<file path="config.mk">
export PLATFORM = asap7
export DESIGN_NAME = wb_arbiter_2m_rr
export DESIGN_NICKNAME = d
export VERILOG_FILES = /design/src/rtl/wb_arbiter_2m_rr.sv
export SDC_FILE = /design/constraint.sdc
export NUM_CORES = 1
export LEC_CHECK = 0
export ABC_AREA = 1
export BUFFER_PORTS_ARGS = -buffer_cell BUFx3_ASAP7_75t_R
export CAP_MARGIN = 20
export CORE_UTILIZATION = 35
export CORNER = TC
export DETAILED_ROUTE_END_ITERATION = 7
export GPL_TIMING_DRIVEN = 0
export PLACE_DENSITY = 0.95
export SLEW_MARGIN = 20
export SYNTH_ARGS = -nofsm -noshare
export SYNTH_HDL_FRONTEND = slang
export SYNTH_SLANG_ARGS = --single-unit
export TNS_END_PERCENT = 5
</file>
<file path="constraint.sdc">
# times in ps, capacitances in fF
create_clock -name wb_clk_i -period 370 [get_ports wb_clk_i]
set_clock_uncertainty 5 [all_clocks]
set_input_delay 37 -clock wb_clk_i [delete_from_list [all_inputs] [get_ports wb_clk_i]]
set_output_delay 37 -clock wb_clk_i [all_outputs]
set_load 10 [all_outputs]
</file>
<file path="src/rtl/wb_arbiter_2m_rr.sv">
// Two-master Wishbone classic arbiter: round-robin grant held for a whole cyc,
// one shared slave port, watchdog that ends stalled strobes with an error.
module wb_arbiter_2m_rr #(
  parameter int unsigned AW      = 32,
  parameter int unsigned DW      = 32,
  parameter int unsigned TIMEOUT = 255,
  parameter int unsigned TW      = 8
) (
  input  logic            wb_clk_i,
  input  logic            wb_rst_i,
  // master 0
  input  logic [AW-1:0]   m0_adr_i,
  input  logic [DW-1:0]   m0_dat_i,
  input  logic [DW/8-1:0] m0_sel_i,
  input  logic            m0_we_i,
  input  logic            m0_cyc_i,
  input  logic            m0_stb_i,
  output logic [DW-1:0]   m0_dat_o,
  output logic            m0_ack_o,
  output logic            m0_err_o,
  // master 1
  input  logic [AW-1:0]   m1_adr_i,
  input  logic [DW-1:0]   m1_dat_i,
  input  logic [DW/8-1:0] m1_sel_i,
  input  logic            m1_we_i,
  input  logic            m1_cyc_i,
  input  logic            m1_stb_i,
  output logic [DW-1:0]   m1_dat_o,
  output logic            m1_ack_o,
  output logic            m1_err_o,
  // shared slave port
  output logic [AW-1:0]   s_adr_o,
  output logic [DW-1:0]   s_dat_o,
  output logic [DW/8-1:0] s_sel_o,
  output logic            s_we_o,
  output logic            s_cyc_o,
  output logic            s_stb_o,
  input  logic [DW-1:0]   s_dat_i,
  input  logic            s_ack_i,
  input  logic            s_err_i,
  output logic [1:0]      grant_o
);

  localparam logic          WD_EN   = (TIMEOUT != 0);
  localparam logic [TW-1:0] WD_LAST = (TIMEOUT == 0) ? '0 : TW'(TIMEOUT - 1);

  typedef enum logic [1:0] {
    IDLE = 2'b00,
    G0   = 2'b01,
    G1   = 2'b10
  } grant_e;

  grant_e        grant_q, grant_d;
  logic          last_q, last_d;
  logic [TW-1:0] wd_q, wd_d;
  logic          to_q, to_d;

  logic          own_cyc;
  logic          own_stb;
  logic          s_waiting;

  always_ff @(posedge wb_clk_i or posedge wb_rst_i) begin
    if (wb_rst_i) begin
      grant_q <= IDLE;
      last_q  <= 1'b1;
      wd_q    <= '0;
      to_q    <= 1'b0;
    end else begin
      grant_q <= grant_d;
      last_q  <= last_d;
      wd_q    <= wd_d;
      to_q    <= to_d;
    end
  end

  // Slave-side mux, driven purely from the registered grant.
  always_comb begin
    s_adr_o = '0;
    s_dat_o = '0;
    s_sel_o = '0;
    s_we_o  = 1'b0;
    own_cyc = 1'b0;
    own_stb = 1'b0;
    unique case (grant_q)
      G0: begin
        s_adr_o = m0_adr_i;
        s_dat_o = m0_dat_i;
        s_sel_o = m0_sel_i;
        s_we_o  = m0_we_i;
        own_cyc = m0_cyc_i;
        own_stb = m0_stb_i;
      end
      G1: begin
        s_adr_o = m1_adr_i;
        s_dat_o = m1_dat_i;
        s_sel_o = m1_sel_i;
        s_we_o  = m1_we_i;
        own_cyc = m1_cyc_i;
        own_stb = m1_stb_i;
      end
      default: ;
    endcase
    s_cyc_o = own_cyc;
    s_stb_o = own_stb & ~to_q;
  end

  // Responses reach only an owner that still holds cyc, so a late ack after
  // an abandoned cycle is dropped.
  always_comb begin
    m0_ack_o = 1'b0;
    m0_err_o = 1'b0;
    m1_ack_o = 1'b0;
    m1_err_o = 1'b0;
    if (grant_q == G0 && m0_cyc_i) begin
      m0_ack_o = s_ack_i;
      m0_err_o = s_err_i | to_q;
    end
    if (grant_q == G1 && m1_cyc_i) begin
      m1_ack_o = s_ack_i;
      m1_err_o = s_err_i | to_q;
    end
  end

  assign m0_dat_o = s_dat_i;
  assign m1_dat_o = s_dat_i;
  assign grant_o  = grant_q;

  always_comb begin
    grant_d = grant_q;
    last_d  = last_q;
    if (!own_cyc) begin
      if (m0_cyc_i && m1_cyc_i) begin
        grant_d = last_q ? G0 : G1;
      end else if (m0_cyc_i) begin
        grant_d = G0;
      end else if (m1_cyc_i) begin
        grant_d = G1;
      end else begin
        grant_d = IDLE;
      end
      if (grant_d == G0) begin
        last_d = 1'b0;
      end else if (grant_d == G1) begin
        last_d = 1'b1;
      end
    end
  end

  // Forced-low stb during the timeout cycle also clears the counter.
  always_comb begin
    s_waiting = s_cyc_o & s_stb_o & ~s_ack_i & ~s_err_i;
    wd_d      = '0;
    to_d      = 1'b0;
    if (WD_EN && s_waiting) begin
      if (wd_q == WD_LAST) begin
        to_d = 1'b1;
      end else begin
        wd_d = wd_q + 1'b1;
      end
    end
  end

endmodule
</file>
# --- Word level (Yosys, flattened, before mapping) ---
# Cells that the tools add are included.
word_totals:
  inputBits: 178
  elab_cells: 45
  mem_bits_ro: 0
  memories: 0
  ff_bits: 12
  ram_bits: 0
  out_inout_bits: 141
  latchBits: 0
classes:
  bitwise: 9
  n_reduce_logical: 5
  add_sub_neg: 1
  multipliers: 0
  n_div: 0
  shifts: 0
  order_cmp: 0
  muxes: 21
  n_eq_ne: 5
op_table:
  columns: ["cell", "n"]
  rows:
  - ["$pmux 32 s2", 2]
  - ["$mux 8", 2]
  - ["$mux 2", 5]
  - ["$add 8x1->8 const B", 1]
  - ["$eq 8x8->1 const B", 1]
  - ["$mux 1", 8]
  - ["$pmux 4 s2", 1]
  - ["$pmux 1 s2", 3]
  - ["$and 1x1->1", 4]
  - ["$eq 2x1->1 const B", 2]
  - ["$eq 2x2->1 const B", 2]
  - ["$not 1->1", 4]
  - ["$logic_and 1x1->1", 3]
  - ["$reduce_and 2->1", 1]
  - ["$reduce_bool 2->1", 1]
  - ["$or 1x1->1", 1]

# --- Logic depth before layout (Yosys ltp) ---
# Gate-level depths: netlist of the first run.
depth:
  depth_word: 7
  ltp_mapped: 6
  ltp_nobuf: 6

# --- Least setup slack after synthesis of the first run ---
# No wires, ideal clock.
synth_timing:
  path_type: "register -> register"
  start: "reg grant_q[0] (netlist: grant_o[0])"
  end: "reg last_q"
  path_slack_ps: 91.7
  t_arrival_ps: 247.1
  required_ps: 338.8
  path_stages_with_launch: 7
  cell_sequence: "DFFASRHQNx1 -> INVx4 -> NOR2x2 -> NAND2x1 -> NAND2x1 -> OAI21x1 -> OAI21x1"
synth_between:
  elab_chain_cells: 4
synth_lines:
  columns: ["item", "line_no", "text"]
  rows:
  - ["start: declaration", "53", "grant_e grant_q, grant_d;"]
  - ["start signal: assignment", "69", "grant_q <= grant_d;"]
  - ["$eq 2x2->1 or $eq 2x1->1 (tied branches)", "84", "unique case (grant_q)"]
  - ["$pmux 1 s2 (*)", "84", null]
  - ["named net s_cyc_o", "36", "output logic s_cyc_o,"]
  - ["$not 1->1 (no source line) (*)", null, null]
  - ["$reduce_and 2->1 (no source line) (*)", null, null]
  - ["end signal: assignment", "70", "last_q <= last_d;"]
  - ["end: declaration", "54", "logic last_q, last_d;"]
# The timed path passes the listed nets; every way through them passes the cells marked *.
# A chain may end at the register's enable or synchronous reset.

# --- Worst setup path after layout of the first run ---
layout_timing:
  start: "reg grant_q[0] (netlist: grant_o[0])"
  end: "out s_dat_o[1]"
layout_between:
  elab_chain_cells: 2
layout_lines:
  columns: ["item", "line_no", "text"]
  rows:
  - ["$eq 2x2->1 or $eq 2x1->1 (tied branches)", "84", null]
  - ["$pmux 32 s2 (*)", "84", null]
  - ["end: declaration", "33", "output logic [DW-1:0] s_dat_o,"]
# Mark *: on every way between the ends. The rest lies on a longest branch, timed or not.

==> run summary, run 1 <==
status: completed
total wire length: 1450 um
share of cells above drive strength 1: 0.712
Async SR Flop Fraction: 1.00
CP Depth: 5
Ports: 319
crit path to: s_dat_o[1]
total setup buffers inserted after CTS: 0
Netlist Area Pre-Place: 26.7 um2
largest net degree at the start of global routing: 13
Clock Latency Late Sink: 40 ps
post-route cell area: 54.4 um2
GR Overflow Total: 0
Pwr Density: 9520 mW/mm2
fin crit period: 311 ps
placer's final routability congestion estimate: 0.621
Critical Path RT: 328 ps
Setup Viol. Count Final: 0
most common cell in the netlist: BUFx2
row count: 32
setup slack, reg-to-reg: 120 ps
M4 WL post-DR: 380 um
final setup TNS: 0 ps
Starting DRT DRC Count: 100
top cells by instance count after synthesis: BUFx2, AO22x1, NOR2x1, INVx1, NAND2x1
CTS tree: built
post-CTS sizing: 0
nets: 718
highest-delay cell along the critical path: DFFASRHQNx1
CP peak stage delay: 80 ps
Reg clk slew, reported paths: 23 ps
Reg-to-Reg Start: grant_o[0]
Netlist cell types: 22
Setup CP Type: flip-flop to output pin
CTS Root Cell: BUFx2
crit share post-route: 0.841
top post-synthesis cells by area: AO22x1, BUFx2, DFFASRHQNx1
Slew headroom: 0.682
Die Wd: 10.7 um
first-pass GRT wire length: 2020 um
fin. max-slew vios: 0
antenna cells: 0
GRT Resource Usage Total: 0.146
Buf/Inv on CP: 3
CTS Sinks: 12
HPWL after DPL: 1320 um
H-tree depth: 1
drt wl/cell: 2.41 um
WP data arrival: 269 ps
die area: 115 um2
vias in the first global route: 3581
WL M2: 384 um
Primary FF master, synth: DFFASRHQNx1
crit-path cells: INVx4 -> NOR2x2 -> BUFx2 -> AO22x1 -> BUFx3
Post-DP Area: 54.0 um2
antenna-violating nets left: 0
via count: 3738
maxcap violations: 0
RSZ-0062 raised after global routing: false
r2r endpoint: wd_q[6]
# hold bufs at CTS: 0
CP top delay family: buffers and inverters
CTS Buffer Depth: 2
register area share after synthesis: 0.170
Syn-to-layout area delta: 104%
R2R cell count: 6
Yosys warnings: 1
Yosys top cell area share: 0.339
routed wl M3: 503 um
height of the chip: 10.7 um
Initial Util: 0.355
Yosys top cell by area: AO22x1
Post-Synthesis Cells: 238
Vias/cell: 6.20
CTS buffer count: 3
Peak VDD IR: 0.00228 V
crit path from: grant_o[0]
mean post-synth cell area: 0.112 um2
Lkg Pwr: 50.4 nW
worst slew pin tran: 102 ps
CP Launch Type: flip-flop
final hold vios: 0
critical-path maximum fanout: 10
core area: 75.1 um2
flops & latches, synth: 12
Buffers on Ports: 286
# DRC: 0
CP endpoint kind: output pin
fmax: 3220 MHz
worst hold path type: input port to async pin
iteration count of the initial detailed-routing pass: 3
==> per-stage QoR <==
stage          cells  setup WS [ps]  hold WS, ps  power [W]   util
2_1_floorplan    249           91.7         36.2   0.000343      -
3_3_place_gp     599            108         55.9   0.000487  0.720
3_5_place_dp     599            108         56.7   0.000489  0.720
4_1_cts          603           59.8         9.40   0.000519  0.725
5_1_grt          603           51.5         8.29   0.000530  0.725
6_report         603           59.0         9.27   0.000518  0.725
==> layer usage <==
metal  vias up  part of all wire  track usage
M2        1706              0.26        0.256
M6           0                 0            0
M5           2              0.13       0.0846
M1        1369                 -            -
M7           -                 0            0
M4         185              0.26        0.165
M3         476              0.35        0.231
==> cell usage in the layout (no fill, tap or decap), types with 2 or more instances in the layout <==
cell type,netlist,routed
AO21x1,3,3
AND2x2,2,2
NAND2x2,2,2
TIEHIx1,1,12
BUFx2,79,82
DFFASRHQNx1,12,12
XOR2x2,3,3
NAND3x1,2,2
BUFx3,0,286
AND3x1,2,2
INVx1,14,14
AO22x1,69,69
OAI21x1,6,6
NAND2x1,13,13
OA21x2,2,2
NOR2x2,2,2
AOI21x1,4,4
NOR2x1,15,15
NOR3x1,3,3
==> area by class of cell <==
cell class                 instances  area, um2
tap                               64       1.87
inverter                          16      0.773
tie                               12      0.525
fill                             413       20.7
clock buffer                       4      0.394
buffer                            79       5.76
timing repair buffer             286       25.0
multi-input combinational        130       15.6
sequential                        12       4.55
==> state kept, by name, indices dropped and copies added, names as in the netlist <==
| signal | flops |
|---|---|
| wd_q | 8 |
| grant_o | 2 |
| last_q | 1 |
| to_q | 1 |
==> worst min path at each step <==
stage,from,end,slack [ps],cells after the start
floorplan,wb_rst_i,grant_o[0],36,1
global placement,wb_rst_i,wd_q[7],56,2
detailed placement,wb_rst_i,wd_q[6],57,2
CTS,wb_rst_i,wd_q[6],9,2
global route,wb_rst_i,wd_q[6],8,2
finish,wb_rst_i,to_q,9,2
==> logic make-up after synthesis <==
group / Yosys count / share of synthesized area
AO/OA/AOI/OAI: 85 / 0.405
XOR/XNOR: 3 / 0.0180
buffers and inverters: 95 / 0.245
flip-flops: 12 / 0.170
other: 1 / 0.00164
AND/OR/NAND/NOR: 42 / 0.160
==> where the power goes <==
part / internal [W] / leakage (nW) / switching [W] / total [W]
registers: 0.0000268 / 1.78 / 0.00000259 / 0.0000294
logic: 0.000152 / 48.2 / 0.000307 / 0.000459
clock network: 0.0000173 / 0.443 / 0.0000124 / 0.0000296
(Power assumes the default switching activity.)
==> inputs of run 2 (changes only) <==
--- a/config.mk
+++ b/config.mk
@@ -5,14 +5,14 @@
 export SDC_FILE = /design/constraint.sdc
 export NUM_CORES = 1
 export LEC_CHECK = 0
-export ABC_AREA = 1
+export ABC_AREA = 0
 export BUFFER_PORTS_ARGS = -buffer_cell BUFx3_ASAP7_75t_R
 export CAP_MARGIN = 20
-export CORE_UTILIZATION = 35
+export CORE_UTILIZATION = 28
 export CORNER = TC
 export DETAILED_ROUTE_END_ITERATION = 7
 export GPL_TIMING_DRIVEN = 0
-export PLACE_DENSITY = 0.95
+export PLACE_DENSITY = 0.92
 export SLEW_MARGIN = 20
 export SYNTH_ARGS = -nofsm -noshare
 export SYNTH_HDL_FRONTEND = slang
==> constraint.sdc (replaced) <==
# times in ps, capacitances in fF
create_clock -name wb_clk_i -period 280 [get_ports wb_clk_i]
set_clock_uncertainty 5 [all_clocks]
set_input_delay 28 -clock wb_clk_i [delete_from_list [all_inputs] [get_ports wb_clk_i]]
set_output_delay 28 -clock wb_clk_i [all_outputs]
set_load 10 [all_outputs]
==> run summary, run 2 <==
status: finished, violations left (was completed)
failing checks: negative hold slack, negative setup slack
sequential power share: 0.061 (was 0.057)
Async SR Flop Fraction: 1.00 (unchanged)
placer's final routability congestion estimate: 0.571 (was 0.621)
Yosys warnings: 1 (unchanged)
Post-Synthesis Cells: 213 (was 238)
Psw: 0.000341 W (was 0.000322 W)
# DRC: 0 (unchanged)
worst hold path type: input port to async pin (unchanged)
via count: 3733 (was 3738)
first-pass GRT wire length: 2030 um (was 2020 um)
Gate power share: 0.877 (was 0.886)
Reg-to-Reg Start: wd_q[4] (was grant_o[0])
most common cell after layout, fill and taps aside: BUFx3 (unchanged)
most common cell in the netlist: BUFx2 (unchanged)
worst slew pin tran: 105 ps (was 102 ps)
fin crit period: 288 ps
crit path to: s_adr_o[7] (was s_dat_o[1])
GRT Resource Usage Total: 0.127 (was 0.146)
HPWL after DPL: 1200 um (was 1320 um)
largest net degree at the start of global routing: 13 (unchanged)
Yosys top cell area share: 0.369 (was 0.339)
maxcap violations: 0 (unchanged)
CTS Sinks: 12 (unchanged)
Die Wd: 11.4 um (was 10.7 um)
setup slack, reg-to-reg: 14 ps (was 120 ps)
row count: 34 (was 32)
final hold vios: 4 (was 0)
Setup CP Type: flip-flop to output pin (unchanged)
Final WS setup: -7.57 ps (was 59.0 ps)
Starting DRT DRC Count: 35 (was 100)
Post-DP Area: 52.2 um2 (was 54.0 um2)
die area: 129 um2 (was 115 um2)
Clock Latency Late Sink: 41 ps (was 40 ps)
Primary FF master, synth: DFFASRHQNx1 (unchanged)
routed wl M3: 650 um (was 503 um)
Setup Viol. Count Final: 52 (was 0)
switching share of power: 0.535 (was 0.621)
Final Power: 0.000636 W (was 0.000518 W)
R2R cell count: 5 (was 6)
r2r endpoint: to_q (was wd_q[6])
mean post-synth cell area: 0.115 um2 (was 0.112 um2)
nets: 707 (was 718)
height of the chip: 11.4 um (was 10.7 um)
Reg clk slew, reported paths: 23 ps (about the same)
WL M2: 403 um (was 384 um)
Register Area: 4.55 um2 (unchanged)
Internal: 0.000296 W (was 0.000196 W)
drt wl/cell: 2.46 um (was 2.41 um)
Reg with most FFs: wd_q (unchanged)
crit share post-route: 1.03
total wire length: 1470 um (was 1450 um)
area of the multi-input gates: 14.6 um2 (was 15.6 um2)
crit path from: grant_o[0] (unchanged)
Netlist cell types: 26 (was 22)
antenna-violating nets left: 0 (unchanged)
Critical Path RT: 247 ps (was 328 ps)
Final Util: 0.702 (was 0.725)
clock share of power: 0.063 (was 0.057)
cell count after placement: 578 (was 599)
Slew headroom: 0.671 (was 0.682)
Non-Filler Instances: 596 (was 603)
fmax: 3480 MHz
flops & latches, synth: 12 (unchanged)
Ports: 319 (unchanged)
top cells by instance count after synthesis: BUFx2, AO22x1, DFFASRHQNx1, AND2x2, INVx1 (was BUFx2, AO22x1, NOR2x1, INVx1, NAND2x1)
RSZ-0062 raised after global routing: true (was false)
WHS: -0.164 ps (was 9.27 ps)
Buffers on Ports: 286 (unchanged)
CTS Buffer Depth: 2 (unchanged)
M4 WL post-DR: 221 um (was 380 um)
number of fill cells in the layout: 373 (was 413)
post-route cell area: 59.8 um2 (was 54.4 um2)
Lkg Pwr: 65.4 nW (was 50.4 nW)
vias in the first global route: 3773 (was 3581)
number of flip-flops in the largest register: 8 (unchanged)
WP data arrival: 255 ps (was 269 ps)
CTS Root Cell: BUFx2 (unchanged)
share of cells above drive strength 1: 0.835 (was 0.712)
antenna cells: 0 (unchanged)
register area share after synthesis: 0.185 (was 0.170)
Netlist Area Pre-Place: 24.5 um2 (was 26.7 um2)
H-tree depth: 1 (unchanged)
CP endpoint kind: output pin (unchanged)
fin. max-slew vios: 0 (unchanged)
Peak VDD IR: 0.00353 V (was 0.00228 V)
Yosys top cell by area: AO22x1 (unchanged)
GR Overflow Total: 0 (unchanged)
Initial Util: 0.288 (was 0.355)
CTS buffer count: 3 (unchanged)
top post-synthesis cells by area: AO22x1, BUFx2, DFFASRHQNx1 (unchanged)
CP Launch Type: flip-flop (unchanged)
Pwr Density: 10600 mW/mm2 (was 9520 mW/mm2)
critical-path maximum fanout: 10 (unchanged)
commonest cells after routing, fill and taps aside: BUFx3, BUFx6f, BUFx2, AO22x2, AO22x1 (was BUFx3, BUFx2, AO22x1, NOR2x1, INVx1)
Syn-to-layout area delta: 144% (was 104%)
iteration count of the initial detailed-routing pass: 3 (unchanged)
core area: 85.3 um2 (was 75.1 um2)
Vias/cell: 6.26 (was 6.20)
CTS tree: built (unchanged)
[run 2: metrics by stage]
stage	TNS [ps]	setup slack (ps)
6_report	-257	-7.57
5_1_grt	-654	-13.0
4_1_cts	-208	-5.65
3_5_place_dp	-5.73	-2.05
3_3_place_gp	-0.750	-0.750
2_1_floorplan	0	4.22
[run 2: layout make-up]
cell class                 instances  area share
clock buffer                       4     0.00658
inverter                           9     0.00780
buffer                            79       0.112
multi-input combinational        113       0.244
timing repair buffer             299       0.511
sequential                        12      0.0760
tie                               12     0.00877
tap                               68      0.0331
[run 2: layer usage]
layer,vias up,track usage,part of all wire
M4,212,0.0604,0.15
M3,411,0.263,0.44
M1,1349,-,-
M6,0,0,0
M5,0,0.0738,0.13
M2,1761,0.224,0.27
M7,-,0,0
[run 2: worst max-delay path, stage by stage (launching register included)]
cell	delay, ps
DFFASRHQNx1	76
BUFx3	31
AND2x6	27
BUFx6f	22
AO22x1	30
BUFx6f	24
[run 2: logic make-up (layout without fill, tap and decap cells)]
| group | count (synthesis) | after routing | synth area share |
|---|---|---|---|
| AO/OA/AOI/OAI | 76 | 76 | 0.406 |
| XOR/XNOR | 3 | 3 | 0.0196 |
| adder cells (fa/ha/maj) | 1 | 1 | 0.00535 |
| buffers and inverters | 88 | 391 | 0.256 |
| flip-flops | 12 | 12 | 0.185 |
| other | 1 | 12 | 0.00178 |
| AND/OR/NAND/NOR | 32 | 33 | 0.126 |
[run 2: what timing repair did]
action,CTS,global route
pin swaps,3,4
setup buffers,7,1
endpoints found under the setup margin,70,75
gates resized for setup,193,20
endpoints found under the hold margin,2,0
hold buffers,1,0
cloned,5,0
[run 2: power by group through the flow]
stage / logic (W) / clock network [W] / registers, W
after global routing: 0.000568 / 0.0000415 / 0.0000388
final: 0.000558 / 0.0000399 / 0.0000386
after detailed placement: 0.000465 / 0 / 0.0000398
after CTS: 0.000549 / 0.0000399 / 0.0000385
after global placement: 0.000463 / 0 / 0.0000396
after floorplan: 0.000314 / 0 / 0.0000393
[run 2: worst min path at each step]
stage	endpoint	depth (start not counted)	from	slack (ps)
floorplan	grant_o[0]	1	m1_cyc_i	19
global placement	grant_o[0]	2	m1_cyc_i	39
detailed placement	grant_o[0]	2	m1_cyc_i	40
CTS	wd_q[3]	2	wb_rst_i	0.6
global route	wd_q[0]	2	wb_rst_i	2
finish	wd_q[3]	2	wb_rst_i	-0.2
==> inputs of run 3 (changes only) <==
==> constraint.sdc (replaced) <==
# times in ps, capacitances in fF
create_clock -name wb_clk_i -period 260 [get_ports wb_clk_i]
set_clock_uncertainty 5 [all_clocks]
set_input_delay 26 -clock wb_clk_i [delete_from_list [all_inputs] [get_ports wb_clk_i]]
set_output_delay 26 -clock wb_clk_i [all_outputs]
set_load 10 [all_outputs]
==> run summary, run 3 (synthesized netlist as in run 2, its figures left out) <==
Pwr Density: 11200 mW/mm2 (was 10600 mW/mm2)
height of the chip: 11.4 um (unchanged)
Initial Util: 0.288 (unchanged)
worst slew pin tran: 103 ps (was 105 ps)
largest net degree at the start of global routing: 13 (unchanged)
number of fill cells in the layout: 374 (was 373)
Die Wd: 11.4 um (unchanged)
maxcap violations: 0 (unchanged)
final setup TNS: -1483 ps (was -257 ps)
CTS Buffer Depth: 2 (unchanged)
CP endpoint kind: output pin (unchanged)
sequential power share: 0.060 (was 0.061)
critical-path maximum fanout: 8 (was 10)
first-pass GRT wire length: 2020 um (was 2030 um)
Slew headroom: 0.679 (was 0.671)
placer's final routability congestion estimate: 0.548 (was 0.571)
antenna-violating nets left: 0 (unchanged)
CTS Root Cell: BUFx2 (unchanged)
Psw: 0.000370 W (was 0.000341 W)
busiest grt layer: M3 (unchanged)
final hold vios: 0 (was 4)
crit share post-route: 1.11
die area: 129 um2 (unchanged)
CTS tree: built (unchanged)
WP data arrival: 257 ps (was 255 ps)
Lkg Pwr: 67.3 nW (was 65.4 nW)
fin. max-slew vios: 0 (unchanged)
GRT Resource Usage Total: 0.127 (about the same)
number of flip-flops in the largest register: 8 (unchanged)
status: finished, violations left (unchanged)
Setup CP Type: flip-flop to output pin (unchanged)
most common cell after layout, fill and taps aside: BUFx3 (unchanged)
GRT M3 Usage: 0.247 (was 0.263)
fin crit period: 288 ps
Critical Path RT: 229 ps (was 247 ps)
CP peak stage delay: 64 ps (was 76 ps)
Internal: 0.000312 W (was 0.000296 W)
Clock Latency Late Sink: 41 ps (about the same)
vias in the first global route: 3794 (was 3773)
switching share of power: 0.542 (was 0.535)
fmax: 3470 MHz
via count: 3856 (was 3733)
Ports: 319 (unchanged)
worst hold path type: input port to flip-flop (was input port to async pin)
Buffers on Ports: 286 (unchanged)
Syn-to-layout area delta: 147% (was 144%)
M4 Usage GRT: 0.0744 (was 0.0604)
WHS: 1.89 ps (was -0.164 ps)
Setup Viol. Count Final: 80 (was 52)
CTS Sinks: 12 (unchanged)
Reg clk slew, reported paths: 21 ps (was 23 ps)
antenna cells: 0 (unchanged)
Final Util: 0.711 (was 0.702)
clock share of power: 0.043 (was 0.063)
Top cell by count, worst path: BUFx6f (unchanged)
highest-delay cell along the critical path: DFFASRHQNx1 (unchanged)
Vias/cell: 6.46 (was 6.26)
Starting DRT DRC Count: 88 (was 35)
total wire length: 1580 um (was 1470 um)
Gate power share: 0.897 (was 0.877)
share of cells above drive strength 1: 0.832 (was 0.835)
Reg with most FFs: wd_q (unchanged)
failing checks: negative setup slack (was negative hold slack, negative setup slack)
commonest cells after routing, fill and taps aside: BUFx3, BUFx6f, BUFx2, AO22x1, AO22x2 (was BUFx3, BUFx6f, BUFx2, AO22x2, AO22x1)
drt wl/cell: 2.65 um (was 2.46 um)
CTS buffer count: 3 (unchanged)
nets: 709 (was 707)
iteration count of the initial detailed-routing pass: 3 (unchanged)
HPWL after DPL: 1220 um (was 1200 um)
pre-CTS setup slack: -6.35 ps (was -2.05 ps)
GR Overflow Total: 0 (unchanged)
core area: 85.3 um2 (unchanged)
grt M2 use: 0.222 (was 0.224)
area of the multi-input gates: 14.7 um2 (was 14.6 um2)
Peak VDD IR: 0.00361 V (was 0.00353 V)
row count: 34 (unchanged)
Register Area: 4.55 um2 (unchanged)
# DRC: 0 (unchanged)
RSZ-0062 raised after global routing: true (unchanged)
CP Launch Type: flip-flop (unchanged)
Final WS setup: -28.3 ps (was -7.57 ps)
crit-path cells: BUFx3 -> INVx3 -> AND2x4 -> BUFx6f -> BUFx6f -> AO22x2 -> BUFx6f (was BUFx3 -> AND2x6 -> BUFx6f -> AO22x1 -> BUFx6f)
H-tree depth: 1 (unchanged)
run 3: changes by cell type in the layout (fill, tap and decap cells not counted):
cell	before	now
AND2x2	4	3
AO22x2	35	33
BUFx2	73	69
BUFx4f	7	5
AO22x1	34	36
AND3x4	1	2
BUFx12f	2	7
AND3x2	2	1
BUFx8	1	0
BUFx3	218	225
BUFx6f	81	77
AND2x4	2	3
run 3: area by class of cell:
type / count / share of cell area
Inverter: 9 / 0.00770
Timing Repair Buffer: 301 / 0.510
Buffer: 79 / 0.120
Clock buffer: 3 / 0.00361
Sequential cell: 12 / 0.0751
Tie cell: 12 / 0.00866
Tap cell: 68 / 0.0327
Multi-Input combinational cell: 113 / 0.243
run 3: worst max-delay path, delay by kind of cell, from the launching register on:
family / cells / cell delay, ps
buf+inv: 5 / 99
flops: 1 / 64
compound gates: 1 / 24
simple gates: 1 / 25
run 3: path summary, 6_finish.rpt:
path,slack [ps],startpoint,depth (start not counted),to
setup / recovery,-28,grant_o[0],7,s_dat_o[26]
setup reg to reg,-8,wd_q[0],4,wd_q[6]
max in group asynchronous,182,wb_rst_i,3,last_q
min in group asynchronous,16,wb_rst_i,3,grant_o[1]
hold reg to reg,70,wd_q[7],2,wd_q[7]
hold / removal,2,m0_cyc_i,3,grant_o[0]
run 3: through the flow:
step                      area [um2]  std cells  total power [W]
after floorplan                 25.3        224         0.000381
after CTS                       56.8        588         0.000626
after global placement          52.3        578         0.000543
after global routing            60.6        597         0.000694
final                           60.6        597         0.000682
after detailed placement        52.3        578         0.000546
run 3: repair_timing:
action                                  4_1_cts  5_1_grt
hold buffers                                  2        0
resized for setup                           125       95
setup buffers                                 4        7
cloned                                        1        4
pin swaps                                     5       31
endpoints found under the setup margin       77       77
endpoints found under the hold margin        12        0
run 3: power groups by stage:
stage	logic (W)	registers, W	clock network [W]
2_1_floorplan	0.000339	0.0000423	0
3_3_place_gp	0.000500	0.0000427	0
3_5_place_dp	0.000503	0.0000431	0
4_1_cts	0.000556	0.0000415	0.0000282
5_1_grt	0.000622	0.0000410	0.0000307
6_report	0.000612	0.0000409	0.0000290
run 3: per-layer routing:
layer	wire length [um]	vias to the layer above	part of all wire
M4	256	217	0.16
M7	0	-	0
M2	425	1821	0.27
M1	-	1352	-
M3	677	466	0.43
M5	222	0	0.14
M6	0	0	0
